[src/rtl/sram_arbiter_if.sv]
// sram_arbiter_if: two requester command/response ports plus the Avalon SRAM master bus
interface sram_arbiter_if #(parameter int ADDR_W = 18);
  logic              m0_req, m0_we, m0_gnt, m0_rvalid;
  logic [ADDR_W-1:0] m0_addr;
  logic [31:0]       m0_wdata, m0_rdata;
  logic [1:0]        m0_be_n;
  logic              m1_req, m1_we, m1_gnt, m1_rvalid;
  logic [ADDR_W-1:0] m1_addr;
  logic [31:0]       m1_wdata, m1_rdata;
  logic [1:0]        m1_be_n;
  logic              av_read_n, av_write_n, busy;
  logic [31:0]       av_address, av_writeData, av_readData;
  logic [1:0]        av_byteEnable_n;
  modport master (
    input  m0_req, m0_we, m0_addr, m0_wdata, m0_be_n,
    input  m1_req, m1_we, m1_addr, m1_wdata, m1_be_n,
    input  av_readData,
    output m0_gnt, m0_rvalid, m0_rdata, m1_gnt, m1_rvalid, m1_rdata,
    output av_read_n, av_write_n, av_address, av_writeData, av_byteEnable_n, busy
  );
  modport slave (
    output m0_req, m0_we, m0_addr, m0_wdata, m0_be_n,
    output m1_req, m1_we, m1_addr, m1_wdata, m1_be_n,
    output av_readData,
    input  m0_gnt, m0_rvalid, m0_rdata, m1_gnt, m1_rvalid, m1_rdata,
    input  av_read_n, av_write_n, av_address, av_writeData, av_byteEnable_n, busy
  );
endinterface

[src/rtl/sram_arbiter.sv]
// sram_arbiter: shares one waitrequest-less Avalon SRAM slave between two requesters
// with fixed access/read-latency timing; every output is a register.
module sram_arbiter #(
  parameter int ADDR_W        = 18,
  parameter int ACCESS_CYCLES = 2,
  parameter int READ_LATENCY  = 1,
  parameter int FIXED_PRIO    = 0,
  parameter int MAX_STARVE    = 8
) (
  input logic            clk,
  input logic            rst_n,
  sram_arbiter_if.master bus
);
  typedef enum logic [1:0] {IDLE, ACCESS, WAIT, RESP} state_t;
  localparam int CMAX = ACCESS_CYCLES > READ_LATENCY ? ACCESS_CYCLES : READ_LATENCY;
  localparam int CW   = $clog2(CMAX + 1);
  localparam int SW   = $clog2(MAX_STARVE + 1) > 0 ? $clog2(MAX_STARVE + 1) : 1;
  state_t            state, state_nx;
  logic [CW-1:0]     cnt, cnt_nx;
  logic [SW-1:0]     starve, starve_nx;
  logic              cur, cur_nx, last_grant, last_nx, cap;
  logic              read_n, read_nx, write_n, write_nx, busy, busy_nx;
  logic [31:0]       address, addr_nx, wdata, wdata_nx, rdata0, rdata0_nx, rdata1, rdata1_nx;
  logic [1:0]        be_n, be_nx, gnt, gnt_nx, rvalid, rvalid_nx;
  logic              tie, win, sel_we;
  logic [ADDR_W-1:0] sel_addr;
  logic [31:0]       sel_wdata;
  logic [1:0]        sel_be;
  // a tie in fixed-priority mode goes to port 1 only once it has lost MAX_STARVE ties in a row
  assign tie       = bus.m0_req & bus.m1_req;
  assign win       = tie ? (FIXED_PRIO != 0 ? starve == SW'(MAX_STARVE) : ~last_grant) : bus.m1_req;
  assign sel_we    = win ? bus.m1_we : bus.m0_we;
  assign sel_addr  = win ? bus.m1_addr : bus.m0_addr;
  assign sel_wdata = win ? bus.m1_wdata : bus.m0_wdata;
  assign sel_be    = win ? bus.m1_be_n : bus.m0_be_n;
  always_comb begin
    state_nx  = state;
    cnt_nx    = cnt;
    starve_nx = starve;
    cur_nx    = cur;
    last_nx   = last_grant;
    read_nx   = read_n;
    write_nx  = write_n;
    addr_nx   = address;
    wdata_nx  = wdata;
    be_nx     = be_n;
    rdata0_nx = rdata0;
    rdata1_nx = rdata1;
    gnt_nx    = 2'b00;
    rvalid_nx = 2'b00;
    cap       = 1'b0;
    case (state)
      IDLE: if (bus.m0_req | bus.m1_req) begin
        state_nx  = ACCESS;
        cnt_nx    = '0;
        cur_nx    = win;
        last_nx   = win;
        gnt_nx    = win ? 2'b10 : 2'b01;
        read_nx   = sel_we;
        write_nx  = ~sel_we;
        addr_nx   = 32'(sel_addr);
        wdata_nx  = sel_wdata;
        be_nx     = sel_be;
        starve_nx = win ? '0 : (tie && starve != SW'(MAX_STARVE)) ? starve + 1'b1 : starve;
      end
      ACCESS: begin
        cnt_nx = cnt + 1'b1;
        if (cnt == CW'(ACCESS_CYCLES - 1)) begin
          read_nx  = 1'b1;
          write_nx = 1'b1;
          cnt_nx   = '0;
          state_nx = !write_n ? IDLE : (READ_LATENCY == 0 ? RESP : WAIT);
          cap      = write_n && READ_LATENCY == 0;
        end
      end
      WAIT: begin
        cnt_nx = cnt + 1'b1;
        if (cnt == CW'(READ_LATENCY - 1)) begin
          state_nx = RESP;
          cap      = 1'b1;
        end
      end
      default: state_nx = IDLE;
    endcase
    if (cap) begin
      rvalid_nx = cur ? 2'b10 : 2'b01;
      rdata0_nx = cur ? rdata0 : bus.av_readData;
      rdata1_nx = cur ? bus.av_readData : rdata1;
    end
    busy_nx = state_nx != IDLE;
  end
  always_ff @(posedge clk or negedge rst_n)
    if (!rst_n) begin
      state      <= IDLE;
      cnt        <= '0;
      starve     <= '0;
      cur        <= 1'b0;
      last_grant <= 1'b1;
      read_n     <= 1'b1;
      write_n    <= 1'b1;
      busy       <= 1'b0;
      address    <= '0;
      wdata      <= '0;
      be_n       <= 2'b11;
      rdata0     <= '0;
      rdata1     <= '0;
      gnt        <= '0;
      rvalid     <= '0;
    end else begin
      state      <= state_nx;
      cnt        <= cnt_nx;
      starve     <= starve_nx;
      cur        <= cur_nx;
      last_grant <= last_nx;
      read_n     <= read_nx;
      write_n    <= write_nx;
      busy       <= busy_nx;
      address    <= addr_nx;
      wdata      <= wdata_nx;
      be_n       <= be_nx;
      rdata0     <= rdata0_nx;
      rdata1     <= rdata1_nx;
      gnt        <= gnt_nx;
      rvalid     <= rvalid_nx;
    end
  assign bus.m0_gnt          = gnt[0];
  assign bus.m1_gnt          = gnt[1];
  assign bus.m0_rvalid       = rvalid[0];
  assign bus.m1_rvalid       = rvalid[1];
  assign bus.m0_rdata        = rdata0;
  assign bus.m1_rdata        = rdata1;
  assign bus.av_read_n       = read_n;
  assign bus.av_write_n      = write_n;
  assign bus.av_address      = address;
  assign bus.av_writeData    = wdata;
  assign bus.av_byteEnable_n = be_n;
  assign bus.busy            = busy;
endmodule

[src/flat_wrapper.sv]
// flat-port wrapper written by rule: the top's interface ports become plain ports
module sram_arbiter_flat 
#(
  parameter int ADDR_W        = 18,
  parameter int ACCESS_CYCLES = 2,
  parameter int READ_LATENCY  = 1,
  parameter int FIXED_PRIO    = 0,
  parameter int MAX_STARVE    = 8
)
  (clk, rst_n, bus_m0_req, bus_m0_we, bus_m0_addr, bus_m0_wdata, bus_m0_be_n, bus_m1_req, bus_m1_we, bus_m1_addr, bus_m1_wdata, bus_m1_be_n, bus_av_readData, bus_m0_gnt, bus_m0_rvalid, bus_m0_rdata, bus_m1_gnt, bus_m1_rvalid, bus_m1_rdata, bus_av_read_n, bus_av_write_n, bus_av_address, bus_av_writeData, bus_av_byteEnable_n, bus_busy);
  sram_arbiter_if #(.ADDR_W(ADDR_W)) bus_i ();
  input logic clk;
  input logic rst_n;
  input wire logic [$bits(bus_i.m0_req)-1:0] bus_m0_req;
  input wire logic [$bits(bus_i.m0_we)-1:0] bus_m0_we;
  input wire logic [$bits(bus_i.m0_addr)-1:0] bus_m0_addr;
  input wire logic [$bits(bus_i.m0_wdata)-1:0] bus_m0_wdata;
  input wire logic [$bits(bus_i.m0_be_n)-1:0] bus_m0_be_n;
  input wire logic [$bits(bus_i.m1_req)-1:0] bus_m1_req;
  input wire logic [$bits(bus_i.m1_we)-1:0] bus_m1_we;
  input wire logic [$bits(bus_i.m1_addr)-1:0] bus_m1_addr;
  input wire logic [$bits(bus_i.m1_wdata)-1:0] bus_m1_wdata;
  input wire logic [$bits(bus_i.m1_be_n)-1:0] bus_m1_be_n;
  input wire logic [$bits(bus_i.av_readData)-1:0] bus_av_readData;
  output wire logic [$bits(bus_i.m0_gnt)-1:0] bus_m0_gnt;
  output wire logic [$bits(bus_i.m0_rvalid)-1:0] bus_m0_rvalid;
  output wire logic [$bits(bus_i.m0_rdata)-1:0] bus_m0_rdata;
  output wire logic [$bits(bus_i.m1_gnt)-1:0] bus_m1_gnt;
  output wire logic [$bits(bus_i.m1_rvalid)-1:0] bus_m1_rvalid;
  output wire logic [$bits(bus_i.m1_rdata)-1:0] bus_m1_rdata;
  output wire logic [$bits(bus_i.av_read_n)-1:0] bus_av_read_n;
  output wire logic [$bits(bus_i.av_write_n)-1:0] bus_av_write_n;
  output wire logic [$bits(bus_i.av_address)-1:0] bus_av_address;
  output wire logic [$bits(bus_i.av_writeData)-1:0] bus_av_writeData;
  output wire logic [$bits(bus_i.av_byteEnable_n)-1:0] bus_av_byteEnable_n;
  output wire logic [$bits(bus_i.busy)-1:0] bus_busy;
  assign bus_i.m0_req = bus_m0_req;
  assign bus_i.m0_we = bus_m0_we;
  assign bus_i.m0_addr = bus_m0_addr;
  assign bus_i.m0_wdata = bus_m0_wdata;
  assign bus_i.m0_be_n = bus_m0_be_n;
  assign bus_i.m1_req = bus_m1_req;
  assign bus_i.m1_we = bus_m1_we;
  assign bus_i.m1_addr = bus_m1_addr;
  assign bus_i.m1_wdata = bus_m1_wdata;
  assign bus_i.m1_be_n = bus_m1_be_n;
  assign bus_i.av_readData = bus_av_readData;
  assign bus_m0_gnt = bus_i.m0_gnt;
  assign bus_m0_rvalid = bus_i.m0_rvalid;
  assign bus_m0_rdata = bus_i.m0_rdata;
  assign bus_m1_gnt = bus_i.m1_gnt;
  assign bus_m1_rvalid = bus_i.m1_rvalid;
  assign bus_m1_rdata = bus_i.m1_rdata;
  assign bus_av_read_n = bus_i.av_read_n;
  assign bus_av_write_n = bus_i.av_write_n;
  assign bus_av_address = bus_i.av_address;
  assign bus_av_writeData = bus_i.av_writeData;
  assign bus_av_byteEnable_n = bus_i.av_byteEnable_n;
  assign bus_busy = bus_i.busy;
  sram_arbiter #(.ADDR_W(ADDR_W), .ACCESS_CYCLES(ACCESS_CYCLES), .READ_LATENCY(READ_LATENCY), .FIXED_PRIO(FIXED_PRIO), .MAX_STARVE(MAX_STARVE)) u_core (.clk(clk), .rst_n(rst_n), .bus(bus_i));
endmodule
[config.mk]
export PLATFORM = asap7
export DESIGN_NAME = sram_arbiter_flat
export DESIGN_NICKNAME = d
export VERILOG_FILES = /design/src/rtl/sram_arbiter_if.sv /design/src/rtl/sram_arbiter.sv /design/src/flat_wrapper.sv
export SDC_FILE = /design/constraint.sdc
export NUM_CORES = 1
export LEC_CHECK = 0
export ABC_AREA = 1
export BUFFER_PORTS_ARGS = -buffer_cell BUFx3_ASAP7_75t_R
export CORE_AREA = 0.8 0.8 15.5 15.7
export CORNER = BC
export DETAILED_ROUTE_END_ITERATION = 7
export DIE_AREA = 0 0 16.3 16.5
export PLACE_DENSITY_LB_ADDON = 0.25
export SLEW_MARGIN = 20
export SYNTH_ARGS = -nofsm -noshare
export SYNTH_HDL_FRONTEND = slang
export SYNTH_SLANG_ARGS = --single-unit
[constraint.sdc]
# times in ps, capacitances in fF
create_clock -name clk -period 315 [get_ports clk]
set_input_delay 31.5 -clock clk [delete_from_list [all_inputs] [get_ports clk]]
set_output_delay 31.5 -clock clk [all_outputs]
set_load 10 [all_outputs]
==> impl_metrics.ini, run 1 <==
[run_status]
status = finished clean

[cells_and_area]
instances_no_fill = 1608
drive_gt1_frac = 0.457
layout-area-overhead-vs-synth_pct = 38.0
fin_util = 0.781
layout.nets = 1627
nFillCells = 1037
antenna_cells = 0

[yosys]
synthArstFlopShare = 1.00
ys_types = 21
synth.area.top_cells = DFFASRHQNx1 40%, NAND2x2 21%, NAND2x1 9.7%
netlist_area_um2 = 123
synthAdderAreaFrac = 0
synth_common_cells = 232 x INVx1, 175 x NAND2x2, 137 x NAND2x1
synth_most_common_cell = INVx1
ys.flop_type = DFFASRHQNx1
synth_sequential_area_ratio = 0.396
yosysTopAreaCell = DFFASRHQNx1
synth_cells = 916
ys_warn_count = 1
synth.top_cell.area_share = 0.396
synth_seq_cells = 129
synth_comb_area_leader = simple AND/OR/NAND/NOR gates
synth_xor_area_frac = 0.00260
synth-simple-area-share = 0.355
synth_compound_area_frac = 0.108
syn_area_per_cell_um2 = 0.135

[placed_design]
gp_congestion = 0.570
dp.cells = 1394
dp_slack_ps = 97.3
io_buffers = 264
dp_hpwl_um = 1820

[timing]
clock_skew_ps = 3.50
postLayoutSetupSlackWorst_ps = 92.2
fin_tns_setup_ps = 0
slew_headroom = 0.358
fin_crit_ps = 223
tightestPinTransition_ps = 205
finalCritPeriodShare = 0.707
fmax_ghz = 4.49
final_hold_viol_count = 0
rsz0062_at_grt = false
finalSetupViolCount = 0
drv_slew = 0

[pwr]
leakagePower_nw = 97.6
p_sw_mw = 2.52
ir_drop_v = 0.0112
p_comb_frac = 0.633
seqPwrFrac = 0.234
intPower_mw = 2.46
p_clk_frac = 0.133
p_sw_frac = 0.506
p_per_area_nw_per_um2 = 29300

[clock_network]
cts_buffers = 17
cts_sinks = 129
root_buffer = BUFx4
clk_path_buf_depth = 2
clk_latency_ps = 61
cts_tree = built
clk_pin_slew_ps = 12
post_cts_resize_count = 0
ctsHtreeMaxLevel = 4

[die]
die_area_um2 = 269
fp.coreArea_um2 = 218
pin_count = 279
start_util = 0.566
dieWidth_um = 16.3
rows = 55
die_h_um = 16.5

[setup_path]
worst-path-max-fanout = 20
critPathArrivalTime_ps = 278
path_class = flop to flop
crit_path_start_kind = flop
endpoint_kind = flop
crit_required_ps = 370

[drt]
routed_wl_um = 2540
ant_nets = 0
avgViaCountPerCell = 5.63
dr.pass1.iters = 4
drtIter0Drc = 127
via_count = 9052
drc_errors = 0
wl_per_cell_um = 1.58

[grt]
grt_usage = 0.122
grt_overflow = 0
grt_start_max_net_pins = 69
grt_pass1_wl_um = 4250
grt_pass1_vias = 9072

[min_path]
hold_class = primary input to async pin

[job]
maxCapViolCount = 0
[registers in the layout (all words and copies together) (netlist names), 2 cells and up]
name	flops
u_core.bus.av_writeData	32
u_core.bus.m0_rdata	32
u_core.bus.m1_rdata	32
u_core.bus.av_address	18
u_core.bus.av_byteEnable_n	2
u_core.cnt	2
u_core.gnt	2
u_core.rvalid	2
u_core.state	2
[through the flow]
step	hold WS (ps)	cell area, µm²	total power [mW]
finish	0.361	170	4.98
global route	1.62	170	5.12
CTS	2.68	170	4.99
detailed placement	43.5	151	4.23
global placement	43.4	151	4.20
floorplan	5.71	130	3.62
[what timing repair did]
action,CTS,global route
setup endpoints to repair,0,0
hold endpoints to repair,123,0
hold buffers,182,0
setup buffers,0,0
[layer usage]
metal / global-route usage / vias to the layer above / share of wire / wire [µm]
M6: 0 / 0 / 0 / 0
M4: 0.0547 / 166 / 0.13 / 321
M5: 0.0316 / 0 / 0.050 / 127
M3: 0.263 / 583 / 0.52 / 1310
M1: - / 3579 / - / -
M2: 0.247 / 4724 / 0.31 / 779
M7: 0 / - / 0 / 0
[cell usage in the layout (no fill, tap or decap), types with 2 or more instances in the layout]
cell / instances
TIELOx1: 14
AOI21x1: 52
BUFx3: 272
DFFASRHQNx1: 129
INVx1: 232
BUFx6f: 9
AND2x2: 3
OAI21x1: 62
NOR2x2: 6
NAND2x1: 136
BUFx10: 16
BUFx2: 183
INVx5: 5
TIEHIx1: 129
INVx3: 6
NAND2x2: 176
BUFx12: 2
XOR2x2: 2
NOR2x1: 57
CKINVDCx5p33: 2
[power by group through the flow]
stage / Clock [mW] / Combinational, mW / Sequential (mW)
after global placement: 0 / 3.03 / 1.18
final: 0.661 / 3.16 / 1.17
after detailed placement: 0 / 3.05 / 1.18
after global routing: 0.685 / 3.26 / 1.18
after CTS: 0.666 / 3.16 / 1.17
after floorplan: 0 / 2.45 / 1.17
[cell type report]
| class | count | area, µm² | area share |
|---|---|---|---|
| multi-input combinational | 496 | 57.5 | 0.338 |
| sequential | 129 | 48.9 | 0.287 |
| timing repair buffer | 463 | 38.4 | 0.225 |
| inverter | 235 | 10.4 | 0.0608 |
| tie | 143 | 6.25 | 0.0367 |
| clock buffer | 20 | 3.91 | 0.0229 |
| tap | 110 | 3.21 | 0.0188 |
| clock inverter | 12 | 1.79 | 0.0105 |
[critical path: stages, from the launching register on]
cell and delay [ps]:
DFFASRHQNx1 61, INVx3 14, NOR2x2 14, NAND2x2 18, NOR2x2 26, BUFx6f 35, NAND2x1 24, NAND2x2 7
[logic make-up (layout without fill, tap and decap cells)]
logic type,Yosys count,count (layout)
AOI/OAI and AO/OA,115,115
xor gates and xnor gates,2,2
buffers and inverters,289,730
DFF,129,129
other,2,143
and+or+nand+nor,379,379
[final timing paths]
path	start	to	slack, ps	cells after the start
setup reg to reg	u_core.state[0]	u_core.bus.m0_rdata[16]	92	7
hold / removal	rst_n	u_core.bus.m1_rdata[9]	0.4	2
hold reg to reg	u_core.last_grant	u_core.last_grant	45	1
setup / recovery	u_core.state[0]	u_core.bus.m0_rdata[16]	92	7
max in group asynchronous	rst_n	u_core.bus.m1_rdata[27]	202	3
min in group clk	bus_m0_req	u_core.bus.av_write_n	4	5
(Power assumes the default switching activity.)
==> run 2, diff against run 1 <==
CORE_AREA = 0.8 0.8 16.1 16.3   (was 0.8 0.8 15.5 15.7)
DIE_AREA = 0 0 16.9 17.1   (was 0 0 16.3 16.5)
clock period = 220 ps   (was 315 ps; I/O delays follow)
==> run 2 against run 1 <==
Hold slack gained 1.2 ps. Combinational power grew 52%. Non-clock buffer count grew 145. Cell count rose by 9.2%. Count of clock-buffer cells in the layout up 3. Clock skew shrank 0.55 ps. Global-route usage down 0.24 points. Core utilization decreased by 0.72 points. Via count increased by 6.9%. Clock power increased by 53%. Highest routed layer unchanged. First-iteration DRC count decreased by 31%. Die area grew 7.5%.
==> impl_metrics.ini, run 2 (synthesized netlist as in run 1, its figures left out) <==
[setup_path]
crit_path_start_kind = flop
crit_chain = NAND2x2 -> NOR2x2 -> BUFx24 -> OAI21x1 -> BUFx2 -> NAND2x1 -> BUFx2
path_delay_family = flip-flops
path_class = flop to flop
crit_start = u_core.state[1]
r2r-end = u_core.bus.av_writeData[6]
worst-path-buf-inv = 3
worst-path-max-fanout = 59
r2r-start = u_core.state[1]
reg2reg_depth = 7
cpMostUsedCell = BUFx2
slowest_stage = DFFASRHQNx1
cpPeakStageDelay_ps = 63
critPathArrivalTime_ps = 259
r2r_slack_ps = 7
crit_required_ps = 266
endpoint_kind = flop

[timing]
finalCritPeriodShare = 0.970
fmax_ghz = 4.69
slew_headroom = 0.586
fin_crit_ps = 213
tightestPinTransition_ps = 133
fin_tns_setup_ps = 0
clock_skew_ps = 2.95
finalSetupViolCount = 0
drv_slew = 0
whs_ps = 1.59
final_hold_viol_count = 0
rsz0062_at_grt = false

[drt]
routed_wl_um = 2700
ant_nets = 0
drtIter0Drc = 88
wl_per_cell_um = 1.54
drc_errors = 0
dr.pass1.iters = 4
avgViaCountPerCell = 5.51
via_count = 9678

[min_path]
hold_depth = 5
hold_start = bus_av_readData[24]
min_to = u_core.bus.m0_rdata[24]
hold_class = primary input to flop

[placed_design]
dp_hpwl_um = 1870
io_buffers = 264
dpl_cell_area_um2 = 153
dp.cells = 1408
gp_congestion = 0.528

[cells_and_area]
fin_util = 0.774
mostFrequentLayoutCell = BUFx2
layout.nets = 1772
instances_no_fill = 1756
layout-area-overhead-vs-synth_pct = 47.4
drive_gt1_frac = 0.505
final_area_um2 = 182
final_cell_mix = 317 x BUFx2, 281 x BUFx3, 232 x INVx1, 176 x NAND2x2, 136 x NAND2x1
antenna_cells = 0
nFillCells = 1100

[die]
dieWidth_um = 16.9
die_h_um = 17.1
die_area_um2 = 289
fp.coreArea_um2 = 235
rows = 57
start_util = 0.525
pin_count = 279

[clock_network]
clk_latency_ps = 60
cts_buffers = 17
root_buffer = BUFx4
clk_path_buf_depth = 2
clk_pin_slew_ps = 13
ctsHtreeMaxLevel = 4
cts_tree = built
cts_sinks = 129
post_cts_resize_count = 0

[grt]
grt_start_max_net_pins = 60
grt_pass1_wl_um = 4560
grt_pass1_vias = 10000
grt_usage = 0.119
grt_overflow = 0

[pwr]
leakagePower_nw = 107
ir_drop_v = 0.0186
p_per_area_nw_per_um2 = 41200

[job]
maxCapViolCount = 0

[run_status]
status = finished clean
==> run 2: cell count changes in the layout (fill, tap and decap cells not counted), sizes merged <==
cell,previous run,this run
INV,244,241
BUF,483,631
CKINVDC,3,2
==> run 2: stage by stage <==
stage,total power [mW],worst slack (ps)
floorplan,5.18,41.7
finish,7.49,6.65
CTS,7.47,12.5
global placement,6.05,30.7
detailed placement,6.09,27.5
global route,7.71,4.54
==> run 2: cell type report <==
| cell class | instances | area, µm² | area share |
|---|---|---|---|
| Clock buffer | 23 | 4.71 | 0.0259 |
| Clock inverter | 8 | 1.17 | 0.00641 |
| Inverter | 235 | 10.4 | 0.0569 |
| Multi-Input combinational cell | 496 | 57.5 | 0.316 |
| Sequential cell | 129 | 48.9 | 0.269 |
| Tap cell | 114 | 3.32 | 0.0183 |
| Tie cell | 143 | 6.25 | 0.0344 |
| Timing Repair Buffer | 608 | 49.7 | 0.273 |
==> run 2: repair_timing <==
action                    CTS  global route
hold endpoints to repair  144            13
hold buffers              291            26
setup buffers               0             0
==> run 2: worst max path at each step <==
stage | endpoint | depth (start not counted)
final | u_core.bus.av_writeData[6] | 7
after global routing | u_core.bus.av_address[11] | 7
after CTS | u_core.bus.av_address[14] | 7
after detailed placement | u_core.bus.m1_rdata[20] | 7
after global placement | u_core.bus.m1_rdata[22] | 7
after floorplan | u_core.bus.m0_rdata[0] | 7
==> run 2: where the power goes <==
group | internal (mW) | switching (mW)
Clock | 0.624 | 0.390
Sequential | 1.51 | 0.153
Combinational | 1.70 | 3.11
Total | 3.83 | 3.65
==> run 2: metal layers <==
| layer | global-route usage | share of wire | wire [µm] |
|---|---|---|---|
| M5 | 0.0311 | 0.038 | 103 |
| M7 | 0 | 0 | 0 |
| M3 | 0.259 | 0.53 | 1420 |
| M4 | 0.0472 | 0.11 | 303 |
| M2 | 0.245 | 0.32 | 873 |
| M6 | 0 | 0 | 0 |
==> run 2: worst min-delay path: stages <==
cell	delay, ps
BUFx2	11
BUFx3	11
BUFx2	16
NAND2x2	10
NAND2x2	5
